$ cat config.mk
export PLATFORM = ihp-sg13g2
export DESIGN_NAME = issue_alloc
export DESIGN_NICKNAME = d
export VERILOG_FILES = /design/src/rtl/tomasulo_pkg.sv /design/src/rtl/issue_alloc_free_pick.sv /design/src/rtl/issue_alloc.sv
export SDC_FILE = /design/constraint.sdc
export NUM_CORES = 1
export LEC_CHECK = 0
export ABC_AREA = 1
export BUFFER_PORTS_ARGS = -buffer_cell sg13g2_buf_2
export CAP_MARGIN = 0
export CORE_AREA = 18 18 86 89
export CTS_BUF_LIST = sg13g2_buf_8
export CTS_CLUSTER_SIZE = 7
export DETAILED_ROUTE_END_ITERATION = 6
export DIE_AREA = 0 0 104 107
export PLACE_DENSITY_LB_ADDON = 0.2
export SETUP_SLACK_MARGIN = 0.2
export SLEW_MARGIN = 20
export SYNTH_ARGS = -nofsm -noshare
export SYNTH_HDL_FRONTEND = slang
export SYNTH_SLANG_ARGS = --single-unit
$ cat constraint.sdc
create_clock -name clk -period 1.3 [get_ports clk]
set_input_delay 0.195 -clock clk [delete_from_list [all_inputs] [get_ports clk]]
set_output_delay 0.195 -clock clk [all_outputs]
set_load 0.03 [all_outputs]
$ cat src/rtl/tomasulo_pkg.sv
// Shared opcode encodings and functional-unit class mapping for the Tomasulo issue stage.
package tomasulo_pkg;

  localparam int unsigned OP_LOAD  = 0;
  localparam int unsigned OP_STORE = 1;
  localparam int unsigned OP_ADD   = 2;
  localparam int unsigned OP_SUB   = 3;
  localparam int unsigned OP_MUL   = 4;
  localparam int unsigned OP_DIV   = 5;

  typedef enum logic [1:0] {CLS_LS, CLS_ADD, CLS_MUL, CLS_BAD} cls_e;

  function automatic cls_e op_class(input int unsigned op);
    case (op)
      OP_LOAD, OP_STORE: return CLS_LS;
      OP_ADD,  OP_SUB:   return CLS_ADD;
      OP_MUL,  OP_DIV:   return CLS_MUL;
      default:           return CLS_BAD;
    endcase
  endfunction

endpackage

$ cat src/rtl/issue_alloc_free_pick.sv
// Lowest-zero finder over one RS class busy slice.
module free_pick #(
  parameter int W    = 4,
  parameter int OFFW = (W > 1) ? $clog2(W) : 1
) (
  input  logic [W-1:0]    i_busy,
  output logic            o_found,
  output logic [OFFW-1:0] o_off
);

  // Scan from the top down so the last hit written is the lowest free index.
  always_comb begin
    o_found = 1'b0;
    o_off   = '0;
    for (int i = W - 1; i >= 0; i--) begin
      if (!i_busy[i]) begin
        o_found = 1'b1;
        o_off   = OFFW'(i);
      end
    end
  end

endmodule

$ cat src/rtl/issue_alloc.sv
// Issue-stage allocator: grants a ROB slot and a class-matched RS entry per cycle,
// and tracks ROB head/tail/occupancy plus RS busy bits across commit, release and flush.
module issue_alloc
  import tomasulo_pkg::*;
#(
  parameter int ROB_DEPTH = 8,
  parameter int N_LS      = 6,
  parameter int N_ADD     = 3,
  parameter int N_MUL     = 2,
  parameter int OP_W      = 3,
  localparam int ROB_W    = $clog2(ROB_DEPTH),
  localparam int N_RS     = N_LS + N_ADD + N_MUL,
  localparam int RS_W     = $clog2(N_RS + 1)
) (
  input  logic              clk,
  input  logic              rst_n,
  input  logic              issue_valid,
  input  logic [OP_W-1:0]   issue_op,
  output logic              issue_ready,
  output logic [ROB_W-1:0]  rob_idx,
  output logic [RS_W-1:0]   rs_idx,
  output logic              struct_haz,
  output logic              illegal_op,
  input  logic              commit_valid,
  input  logic              rs_release_valid,
  input  logic [RS_W-1:0]   rs_release_idx,
  input  logic              flush,
  output logic [ROB_W-1:0]  rob_head,
  output logic [ROB_W:0]    rob_count,
  output logic [N_RS-1:0]   rs_busy
);

  localparam int LS_OW  = (N_LS  > 1) ? $clog2(N_LS)  : 1;
  localparam int ADD_OW = (N_ADD > 1) ? $clog2(N_ADD) : 1;
  localparam int MUL_OW = (N_MUL > 1) ? $clog2(N_MUL) : 1;
  localparam logic [RS_W-1:0] RS_NONE = RS_W'(N_RS);

  logic [ROB_W-1:0] r_head, r_tail;
  logic [ROB_W:0]   r_count;
  logic [N_RS-1:0]  r_busy;

  logic              w_ls_found, w_add_found, w_mul_found;
  logic [LS_OW-1:0]  w_ls_off;
  logic [ADD_OW-1:0] w_add_off;
  logic [MUL_OW-1:0] w_mul_off;
  cls_e              w_cls;
  logic              w_legal, w_found, w_rob_full, w_fire, w_commit;
  logic [RS_W-1:0]   w_pick;
  logic [N_RS-1:0]   w_busy_nxt;

  free_pick #(.W(N_LS)) u_pick_ls (
    .i_busy(r_busy[N_LS-1:0]), .o_found(w_ls_found), .o_off(w_ls_off));
  free_pick #(.W(N_ADD)) u_pick_add (
    .i_busy(r_busy[N_LS+N_ADD-1:N_LS]), .o_found(w_add_found), .o_off(w_add_off));
  free_pick #(.W(N_MUL)) u_pick_mul (
    .i_busy(r_busy[N_RS-1:N_LS+N_ADD]), .o_found(w_mul_found), .o_off(w_mul_off));

  always_comb begin
    w_cls   = op_class(32'(issue_op));
    w_legal = (w_cls != CLS_BAD);
    w_found = 1'b0;
    w_pick  = RS_NONE;
    case (w_cls)
      CLS_LS: begin
        w_found = w_ls_found;
        w_pick  = RS_W'(w_ls_off);
      end
      CLS_ADD: begin
        w_found = w_add_found;
        w_pick  = RS_W'(N_LS) + RS_W'(w_add_off);
      end
      CLS_MUL: begin
        w_found = w_mul_found;
        w_pick  = RS_W'(N_LS + N_ADD) + RS_W'(w_mul_off);
      end
      default: ;
    endcase
  end

  // Full is judged on start-of-cycle occupancy; a same-cycle commit never unblocks issue.
  assign w_rob_full  = (r_count == (ROB_W+1)'(ROB_DEPTH));
  assign issue_ready = !flush && !w_rob_full && w_legal && w_found;
  assign rs_idx      = issue_ready ? w_pick : RS_NONE;
  assign rob_idx     = r_tail;
  assign struct_haz  = issue_valid && !issue_ready && w_legal;
  assign illegal_op  = issue_valid && !w_legal;
  assign w_fire      = issue_valid && issue_ready;
  assign w_commit    = commit_valid && (r_count != '0);

  // Release clears first, grant sets after, so a grant to the same entry wins.
  always_comb begin
    w_busy_nxt = r_busy;
    for (int i = 0; i < N_RS; i++) begin
      if (rs_release_valid && rs_release_idx == RS_W'(i)) w_busy_nxt[i] = 1'b0;
      if (w_fire && w_pick == RS_W'(i))                   w_busy_nxt[i] = 1'b1;
    end
  end

  always_ff @(posedge clk) begin
    if (!rst_n || flush) begin
      r_head  <= '0;
      r_tail  <= '0;
      r_count <= '0;
      r_busy  <= '0;
    end else begin
      if (w_fire)   r_tail <= r_tail + ROB_W'(1);
      if (w_commit) r_head <= r_head + ROB_W'(1);
      r_count <= r_count + (ROB_W+1)'(w_fire) - (ROB_W+1)'(w_commit);
      r_busy  <= w_busy_nxt;
    end
  end

  assign rob_head  = r_head;
  assign rob_count = r_count;
  assign rs_busy   = r_busy;

endmodule

==> flow_summary.json, run 1 <==
{
  "ys_seq_elements": 21,
  "routed_via_density": 5.45,
  "whs_ns": 0.283,
  "setup_viol": 2,
  "rrSetupSlack_ns": -0.04,
  "die_area_um2": 11100,
  "reg2regPathDepth": 12,
  "dr.pass1.iters": 4,
  "cap_viol_max_count": 0,
  "postCtsHoldBufs": 0,
  "grt_first_pass_wirelength_um": 9300,
  "avgSynthCellArea_um2": 13.1,
  "tns_ns": -0.0544,
  "syn2layout_area_growth_pct": 56.1,
  "tap_cells": 0,
  "clock-root-buffer": "buf_8",
  "finalHoldViolations": 0,
  "grt_max_degree": 9,
  "grt_antenna_before_repair": 0,
  "crit_path_end_kind": "flop",
  "drive_gt1_frac": 0.430,
  "crit_type": "flop to flop",
  "fmax_mhz": 749,
  "cts_tree": "built",
  "start_util": 0.535,
  "switching_share": 0.203,
  "seq_area_frac_synth": 0.417,
  "finalCritPeriodShare": 1.03,
  "grt_usage": 0.0771,
  "drt_iter0_markers": 118,
  "ant_nets": 0,
  "seqPwrFrac": 0.550,
  "slew_viol_final": 0,
  "drc": 0,
  "rows": 18,
  "r2r_end": "rs_busy[0]",
  "gp_congestion": 0.519,
  "vias": 1663,
  "leakagePower_uw": 0.0812,
  "clkPwrFrac": 0.281,
  "yosysWarnings": 1,
  "die_h_um": 107,
  "violations": "setup timing",
  "cp_max_fo": 4,
  "numClockSinks": 21,
  "cp-start-kind": "flop",
  "status": "finished, violations left",
  "final_nets": 317,
  "cts_buffers": 5,
  "grt_overflow": 0,
  "diodes": 0,
  "clkLatencyLatePin_ns": 0.14,
  "worstSetupStartpoint": "rs_busy[10]",
  "wire_per_inst_um": 22.2,
  "routed_wl_um": 6760,
  "finalWorstSetupSlack_ns": -0.0353,
  "fp.dieW_um": 104,
  "slew_headroom": 0.906,
  "fin_crit_ns": 1.34,
  "path_clk_slew_ns": 0.03,
  "ios": 41,
  "coreArea_um2": 4600,
  "pre_cts_ws_ns": 0.0135,
  "syn-cell-area_um2": 2470,
  "fin_skew_ns": 0.00197,
  "r2r_start": "rs_busy[10]",
  "worst_slew_pin_slew_ns": 0.235,
  "internal_power_uw": 1310,
  "combPwrFrac": 0.170,
  "rsz0062_at_grt": "true",
  "required_ns": 1.31,
  "cts.path.max_buffers": 2,
  "hpwl_um": 4040,
  "hold_path.class": "input port to flop",
  "yosysUniqueCellTypes": 25,
  "synth_cells": 188,
  "fin_util": 0.836,
  "drv_fanout": 0,
  "power_density_nw_per_um2": 428,
  "portBuffers": 39,
  "ir_drop_mv": 14.0,
  "cp.arrival_ns": 1.35,
  "p_sw_uw": 335,
  "endpoint": "rs_busy[0]",
  "h-tree-depth": 2,
  "grt_pass1_vias": 1573
}
-- synthesized netlist by cell type --
cell type	instances	area share
buf_1	1	0.0029
nor2_1	21	0.062
inv_1	23	0.051
and2_1	1	0.0037
nand4_1	8	0.035
nor3_2	1	0.0066
nor3_1	10	0.037
nand2_1	25	0.074
inv_2	2	0.0059
nand2b_1	11	0.040
a21oi_2	2	0.012
xor2_1	1	0.0059
nand3_1	9	0.033
a21o_1	4	0.021
nor2b_1	12	0.044
o21ai_1	3	0.011
nand3b_1	1	0.0052
dfrbpq_1	21	0.42
inv_4	1	0.0044
a21oi_1	15	0.055
tiehi	1	0.0029
nor2_2	3	0.013
nand2_2	8	0.035
xnor2_1	2	0.012
and3_1	2	0.010
-- through the flow --
stage          power, uW  instance area [um^2]  std cells
3_3_place_gp        1100                  3040        250
4_1_cts             1600                  3570        296
5_1_grt             1710                  3850        305
2_1_floorplan       1040                  2670        208
3_5_place_dp        1100                  3040        250
6_report            1650                  3850        305
-- how the worst min path moves through the flow --
stage                startpoint           end  slack, ns  cells after the start
floorplan                 flush  rob_count[3]       0.33                      3
global placement    rob_head[2]   rob_head[2]       0.30                      2
detailed placement   rob_idx[2]    rob_idx[2]       0.31                      2
CTS                       flush  rob_count[1]       0.27                      4
global route              flush  rob_count[1]       0.31                      4
finish                    flush  rob_count[1]       0.28                      4
-- critical path: stages, from the launching register on --
cell	delay [ns]
dfrbpq_2	0.20
nand2_1	0.05
inv_1	0.04
nor2_2	0.07
a21oi_2	0.05
nand2_2	0.06
nand3_1	0.15
buf_1	0.12
inv_2	0.04
nand3_1	0.16
buf_2	0.14
nand2b_1	0.08
a21oi_1	0.06
-- cells by family (layout without fill, tap and decap cells) --
| group | Yosys count | count (layout) | share of synthesized area |
|---|---|---|---|
| AOI/OAI and AO/OA | 24 | 24 | 0.0986 |
| xor gates and xnor gates | 3 | 3 | 0.0177 |
| buffers and inverters | 27 | 124 | 0.0640 |
| DFF | 21 | 21 | 0.417 |
| other | 1 | 21 | 0.00294 |
| and+or+nand+nor | 112 | 112 | 0.400 |
-- per-layer routing --
layer   up-vias  part of all wire  wire length (um)  track usage
Metal5        -                 0                 0            0
Metal4        0             0.096               649      0.00229
Metal3       85              0.39              2610        0.106
Metal2      736              0.52              3500        0.218
Metal1      842                 -                 -            -
-- state kept, by name, summed over array words and instances, names as in the netlist --
register   flops
rob_head       3
rob_count      4
rs_busy       11
rob_idx        3
-- power groups by stage --
stage / logic (uW) / registers, uW / clock network (uW)
2_1_floorplan: 121 / 921 / 0
3_3_place_gp: 188 / 912 / 0
3_5_place_dp: 191 / 912 / 0
4_1_cts: 223 / 904 / 473
5_1_grt: 300 / 906 / 500
6_report: 279 / 904 / 462
-- final cells by class --
| cell class | count | area (um^2) |
|---|---|---|
| Inverter | 26 | 165 |
| Sequential cell | 21 | 1060 |
| Tie cell | 21 | 152 |
| Multi-Input combinational cell | 139 | 1450 |
| Clock inverter | 3 | 16.3 |
| Clock buffer | 5 | 118 |
| Fill cell | 169 | 757 |
| Timing Repair Buffer | 90 | 891 |
-- placed cells by master (no fill, tap or decap), types with 3 or more instances in the layout --
cell type	netlist	layout
buf_1	1	38
nor3_2	1	8
dfrbpq_2	0	15
nand4_1	8	8
nand3_1	9	9
o21ai_1	3	3
inv_2	2	4
tiehi	1	21
a21oi_2	2	11
dfrbpq_1	21	6
a21oi_1	15	6
inv_4	1	3
nor2b_2	0	3
nor2_2	3	12
a21o_1	4	4
nor3_1	10	3
nand2_1	25	16
buf_8	0	12
buf_2	0	43
nor2b_1	12	9
nand2b_1	11	11
inv_1	23	22
nor2_1	21	12
nand2_2	8	17
-- what timing repair did --
| action | CTS | global route |
|---|---|---|
| setup buffers | 38 | 9 |
| pin swaps | 14 | 13 |
| gates resized for setup | 24 | 38 |
| endpoints found under the setup margin | 19 | 24 |
Note: power is estimated with default switching activity, not from simulation.
==> run 2, diff against run 1 <==
--- a/config.mk
+++ b/config.mk
@@ -7,15 +7,16 @@
 export LEC_CHECK = 0
 export ABC_AREA = 1
 export BUFFER_PORTS_ARGS = -buffer_cell sg13g2_buf_2
-export CAP_MARGIN = 0
-export CORE_AREA = 18 18 86 89
+export CAP_MARGIN = 10
+export CORE_AREA = 18 18 87 90
 export CTS_BUF_LIST = sg13g2_buf_8
 export CTS_CLUSTER_SIZE = 7
 export DETAILED_ROUTE_END_ITERATION = 6
-export DIE_AREA = 0 0 104 107
+export DIE_AREA = 0 0 105 108
 export PLACE_DENSITY_LB_ADDON = 0.2
 export SETUP_SLACK_MARGIN = 0.2
 export SLEW_MARGIN = 20
 export SYNTH_ARGS = -nofsm -noshare
 export SYNTH_HDL_FRONTEND = slang
+export SYNTH_HIERARCHICAL = 1
 export SYNTH_SLANG_ARGS = --single-unit
==> flow_summary.json, run 2 <==
{
  "status": "finished, violations left",
  "violations": "setup timing",
  "coreArea_um2": 4670,
  "ff_latch_area_um2": 1050,
  "drt_iter0_markers": 114,
  "final_common_cell": "buf_2",
  "drive_gt1_frac": 0.406,
  "rsz0062_at_grt": "true",
  "ios": 41,
  "fmax_mhz": 757,
  "leakagePower_uw": 0.0900,
  "clock-root-buffer": "buf_8",
  "dr.pass1.iters": 4,
  "rows": 18,
  "ys.flop_type": "dfrbpq_1",
  "pre_cts_ws_ns": 0.00205,
  "place_inst": 264,
  "start_util": 0.531,
  "setup_viol": 3,
  "cp-start-kind": "flop",
  "slowest_stage": "dfrbpq_2",
  "cp_cell_sequence": "nand4_1, or2_1, nand2_2, nand3_1, buf_2, nand2_2, inv_4, nand2_2, a21oi_2, buf_4",
  "hold_path.class": "input port to flop",
  "required_ns": 1.11,
  "grt_pass1_vias": 1437,
  "yosysUniqueCellTypes": 26,
  "tap_cells": 0,
  "fp.dieW_um": 105,
  "worst_slew_pin_slew_ns": 0.247,
  "slew_headroom": 0.902,
  "fin_skew_ns": 0.00396,
  "metal2_length_um": 3130,
  "drv_fanout": 0,
  "cts_tree": "built",
  "final_cell_mix": "buf_2, nand2_1, inv_1",
  "synth_top_area_frac": 0.414,
  "ir_drop_mv": 8.25,
  "yosys-top-cells-count": "nand2_1, inv_1, dfrbpq_1, nor2_1, a21oi_1",
  "avgSynthCellArea_um2": 12.7,
  "diodes": 0,
  "seq_area_frac_synth": 0.414,
  "ant_nets": 0,
  "cap_viol_max_count": 0,
  "finalCritPeriodShare": 1.02,
  "routed_via_density": 5.04,
  "portBuffers": 39,
  "final_cells": 281,
  "largest_reg_flops": 11,
  "die_h_um": 108,
  "gp_congestion": 0.520,
  "grt_max_degree": 9,
  "clkLatencyLatePin_ns": 0.14,
  "p_total_uw": 1590,
  "wl_metal4_um": 186,
  "cts_buffers": 5,
  "finalHoldViolations": 0,
  "multiInputGateArea_um2": 1400,
  "synth.most_common_cell": "nand2_1",
  "crit_family": "simple AND/OR/NAND/NOR gates",
  "vias": 1417,
  "grt_overflow": 0,
  "crit_type": "flop to output port",
  "crit_buf_inv": 3,
  "route.metal3.wl_um": 2110,
  "slowest_delay_ns": 0.18,
  "cts.path.max_buffers": 2,
  "grt_usage": 0.0675,
  "syn2layout_area_growth_pct": 40.1,
  "grt_antenna_before_repair": 0,
  "yosysWarnings": 6,
  "cp.arrival_ns": 1.13,
  "hpwl_um": 4190,
  "ys_seq_elements": 21,
  "crit_path_end_kind": "output port",
  "timing.critical_path.mode_cell": "nand2_2",
  "nFillCells": 251,
  "grt_first_pass_wirelength_um": 8450,
  "finalWorstSetupSlack_ns": -0.0203,
  "slew_viol_final": 0,
  "routed_wl_um": 5420,
  "numClockSinks": 21,
  "power_density_nw_per_um2": 457,
  "synth_top_area_cell": "dfrbpq_1",
  "fin_crit_ns": 1.32,
  "yosys-top-cells-area": "dfrbpq_1, nand2_1, nor2_1, a21oi_1, inv_1",
  "synth_cells": 195,
  "whs_ns": 0.263,
  "h-tree-depth": 2,
  "syn-cell-area_um2": 2480,
  "cp_max_fo": 5,
  "wire_per_inst_um": 19.3,
  "path_clk_slew_ns": 0.03,
  "final_nets": 293,
  "drc": 0,
  "die_area_um2": 11300
}
run 2: changes by cell type in the layout (fill, tap and decap cells not counted), sizes merged, moves of 2 or more:
cell,delta
a21o,-4
a22oi,+2
buf,-31
inv,+2
nand2,+20
nand2b,-6
nand3,+4
nand4,-4
nor2b,-6
nor3,-2
run 2: final timing paths:
check	startpoint	slack, ns	cells after the start	to
setup / recovery	rs_busy[2]	-0.02	10	rs_idx[2]
hold / removal	rst_n	0.26	3	rs_busy[10]
setup reg to reg	rs_busy[2]	0	11	rob_count[3]
hold reg to reg	rob_head[2]	0.29	1	rob_head[2]
run 2: cell type report:
class,count,share of cell area
repair buffers,59,0.162
flip-flops and latches,21,0.302
clock buffers,5,0.0339
inverters,28,0.0516
tie cells,21,0.0438
clock inverters,3,0.00469
multi-input cells,144,0.402
run 2: metal layers:
metal	up-vias	global-route usage	part of all wire
Metal2	591	0.174	0.58
Metal3	40	0.102	0.39
Metal5	-	0	0
Metal4	0	0.00164	0.034
Metal1	786	-	-
run 2: cells by family (layout without fill, tap and decap cells):
logic type                Yosys count  count (layout)  share of synthesized area
AOI/OAI and AO/OA                  21              21                     0.0826
xor gates and xnor gates            3               3                     0.0175
buffers and inverters              29              95                     0.0716
DFF                                21              21                      0.414
other                               1              21                    0.00292
and+or+nand+nor                   120             120                      0.411
run 2: stage by stage:
stage	TNS (ns)	cell area, um^2	util
after floorplan	-0.00156	2670	-
after global placement	0	3080	0.660
after detailed placement	0	3080	0.660
after CTS	-0.0394	3430	0.734
after global routing	-0.915	3480	0.745
final	-0.0386	3480	0.745
run 2: repair_timing:
action	in CTS	in global routing
hold buffers	0	0
endpoints found under the setup margin	24	24
resized for setup	33	11
hold endpoints to repair	0	0
pin swaps	10	6
setup buffers	8	1
run 2: report_power, final:
part | switching [uW] | internal (uW)
Sequential | 9.03 | 895
Combinational | 135 | 87.6
Clock | 172 | 290
Total | 317 | 1270
run 2: tightest hold or removal path: cells and delay by family:
family,cells,cell delay (ns)
buffers and inverters,1,0.06
AO/OA/AOI/OAI,1,0.04
AND/OR/NAND/NOR,1,0.07
==> run 3, diff against run 2 <==
--- a/config.mk
+++ b/config.mk
@@ -14,7 +14,7 @@
 export DETAILED_ROUTE_END_ITERATION = 6
 export DIE_AREA = 0 0 105 108
 export PLACE_DENSITY_LB_ADDON = 0.2
-export SETUP_SLACK_MARGIN = 0.2
+export REMOVE_ABC_BUFFERS = 1
 export SLEW_MARGIN = 20
 export SYNTH_ARGS = -nofsm -noshare
 export SYNTH_HDL_FRONTEND = slang
==> flow_summary.json, run 3 (same netlist as run 2, synthesis figures left out) <==
{
  "rsz0062_at_grt": "true",
  "h-tree-depth": 2,
  "fin_util": 0.765,
  "power_density_nw_per_um2": 448,
  "grt_overflow": 0,
  "fin_skew_ns": 0.00140,
  "clkLatencyLatePin_ns": 0.14,
  "slowest_delay_ns": 0.18,
  "routed_via_density": 5.01,
  "cts_buffers": 5,
  "cp_max_fo": 5,
  "fin_crit_ns": 1.33,
  "seqPwrFrac": 0.560,
  "drv_fanout": 0,
  "slew_viol_final": 0,
  "clkPwrFrac": 0.285,
  "gp_congestion": 0.526,
  "postCtsHoldBufs": 0,
  "whs_ns": 0.240,
  "coreArea_um2": 4670,
  "drt_iter0_markers": 92,
  "switching_share": 0.195,
  "cp-start-kind": "flop",
  "slowest_stage": "dfrbpq_2",
  "grt_pass1_vias": 1365,
  "fmax_mhz": 752,
  "leakagePower_uw": 0.0882,
  "tap_cells": 0,
  "vias": 1478,
  "start_util": 0.531,
  "combPwrFrac": 0.155,
  "ff_latch_area_um2": 1030,
  "tns_ns": -0.0987,
  "cp_cell_sequence": "nand4_1, or2_1, nand2_2, nand3_1, buf_2, nand2_2, inv_4, nor3_2, buf_8",
  "dr.pass1.iters": 4,
  "ir_drop_mv": 7.84,
  "drc": 0,
  "numClockSinks": 21,
  "ios": 41,
  "hold_path.class": "input port to flop",
  "p_sw_uw": 313,
  "nFillCells": 228,
  "finalHoldViolations": 0,
  "cap_viol_max_count": 0,
  "grt_usage": 0.0654,
  "crit_family": "simple AND/OR/NAND/NOR gates",
  "wire_per_inst_um": 19.0,
  "die_h_um": 108,
  "timing.critical_path.mode_cell": "nand2_2",
  "rows": 18,
  "grt_first_pass_wirelength_um": 8190,
  "routed_wl_um": 5600,
  "required_ns": 1.11,
  "grt_antenna_before_repair": 0,
  "violations": "setup timing",
  "cp.arrival_ns": 1.13,
  "fp.dieW_um": 105,
  "hpwl_um": 4290,
  "setup_viol": 5,
  "status": "finished, violations left",
  "cts.path.max_buffers": 2,
  "clock-root-buffer": "buf_8",
  "syn2layout_area_growth_pct": 44.0,
  "worst_slew_pin_slew_ns": 0.202,
  "internal_power_uw": 1290,
  "final_cell_mix": "nand2_1, buf_2, buf_1",
  "drive_gt1_frac": 0.312,
  "finalWorstSetupSlack_ns": -0.0292,
  "crit_type": "flop to output port",
  "grt_max_degree": 9,
  "crit_path_end_kind": "output port",
  "crit_buf_inv": 3,
  "ant_nets": 0,
  "diodes": 0,
  "largest_reg_flops": 11,
  "portBuffers": 39,
  "path_clk_slew_ns": 0.03,
  "multiInputGateArea_um2": 1360,
  "final_nets": 307,
  "cts_tree": "built",
  "slew_headroom": 0.919,
  "finalCritPeriodShare": 1.02,
  "die_area_um2": 11300
}
## run 3: per-stage QoR
stage	power, uW	setup slack (ns)	std cells	instance area, um^2
2_1_floorplan	1030	-0.191	214	2610
3_3_place_gp	1100	0.0250	275	3130
3_5_place_dp	1100	0.00617	275	3130
4_1_cts	1570	-0.0332	286	3320
5_1_grt	1660	-0.149	295	3570
6_report	1600	-0.0292	295	3570
## run 3: cell type report
class | count | share of cell area
repair buffers | 73 | 0.204
inverters | 28 | 0.0482
tie cells | 21 | 0.0426
multi-input cells | 144 | 0.379
clock inverters | 3 | 0.00457
flip-flops and latches | 21 | 0.288
clock buffers | 5 | 0.0330
## run 3: per-layer routing
| layer | track usage | up-vias | routed length, um |
|---|---|---|---|
| Metal1 | - | 819 | - |
| Metal2 | 0.174 | 620 | 3140 |
| Metal3 | 0.0953 | 39 | 2210 |
| Metal4 | 0 | 0 | 252 |
| Metal5 | 0 | - | 0 |
## run 3: repair_timing
item                                    CTS  global route
endpoints found under the setup margin    6            21
hold endpoints to repair                  0             0
setup buffers                             3            10
resized for setup                         5            36
pin swaps                                 6             8
## run 3: power groups by stage
stage	combinational, uW	clock, uW	sequential, uW
2_1_floorplan	115	0	918
3_3_place_gp	190	0	906
3_5_place_dp	194	0	906
4_1_cts	203	466	898
5_1_grt	272	487	899
6_report	248	457	899
## run 3: final timing paths
check,startpoint,to,slack [ns],cells past startpoint
worst min-delay path,rst_n,rob_head[0],0.24,3
worst max-delay path,rs_busy[1],struct_haz,-0.03,9
worst min register to register,rob_head[2],rob_head[2],0.28,1
worst max register to register,rs_busy[1],rob_count[2],-0.01,12
## run 3: worst register-to-register path, stage delays in order, from the launching register on
cell	delay, ns
dfrbpq_2	0.18
nand4_1	0.14
or2_1	0.16
nand2_2	0.03
nand3_1	0.09
buf_2	0.10
buf_1	0.07
nand4_1	0.06
a21oi_2	0.09
nand2_1	0.05
nand2_1	0.06
xnor2_1	0.09
nor2_1	0.05
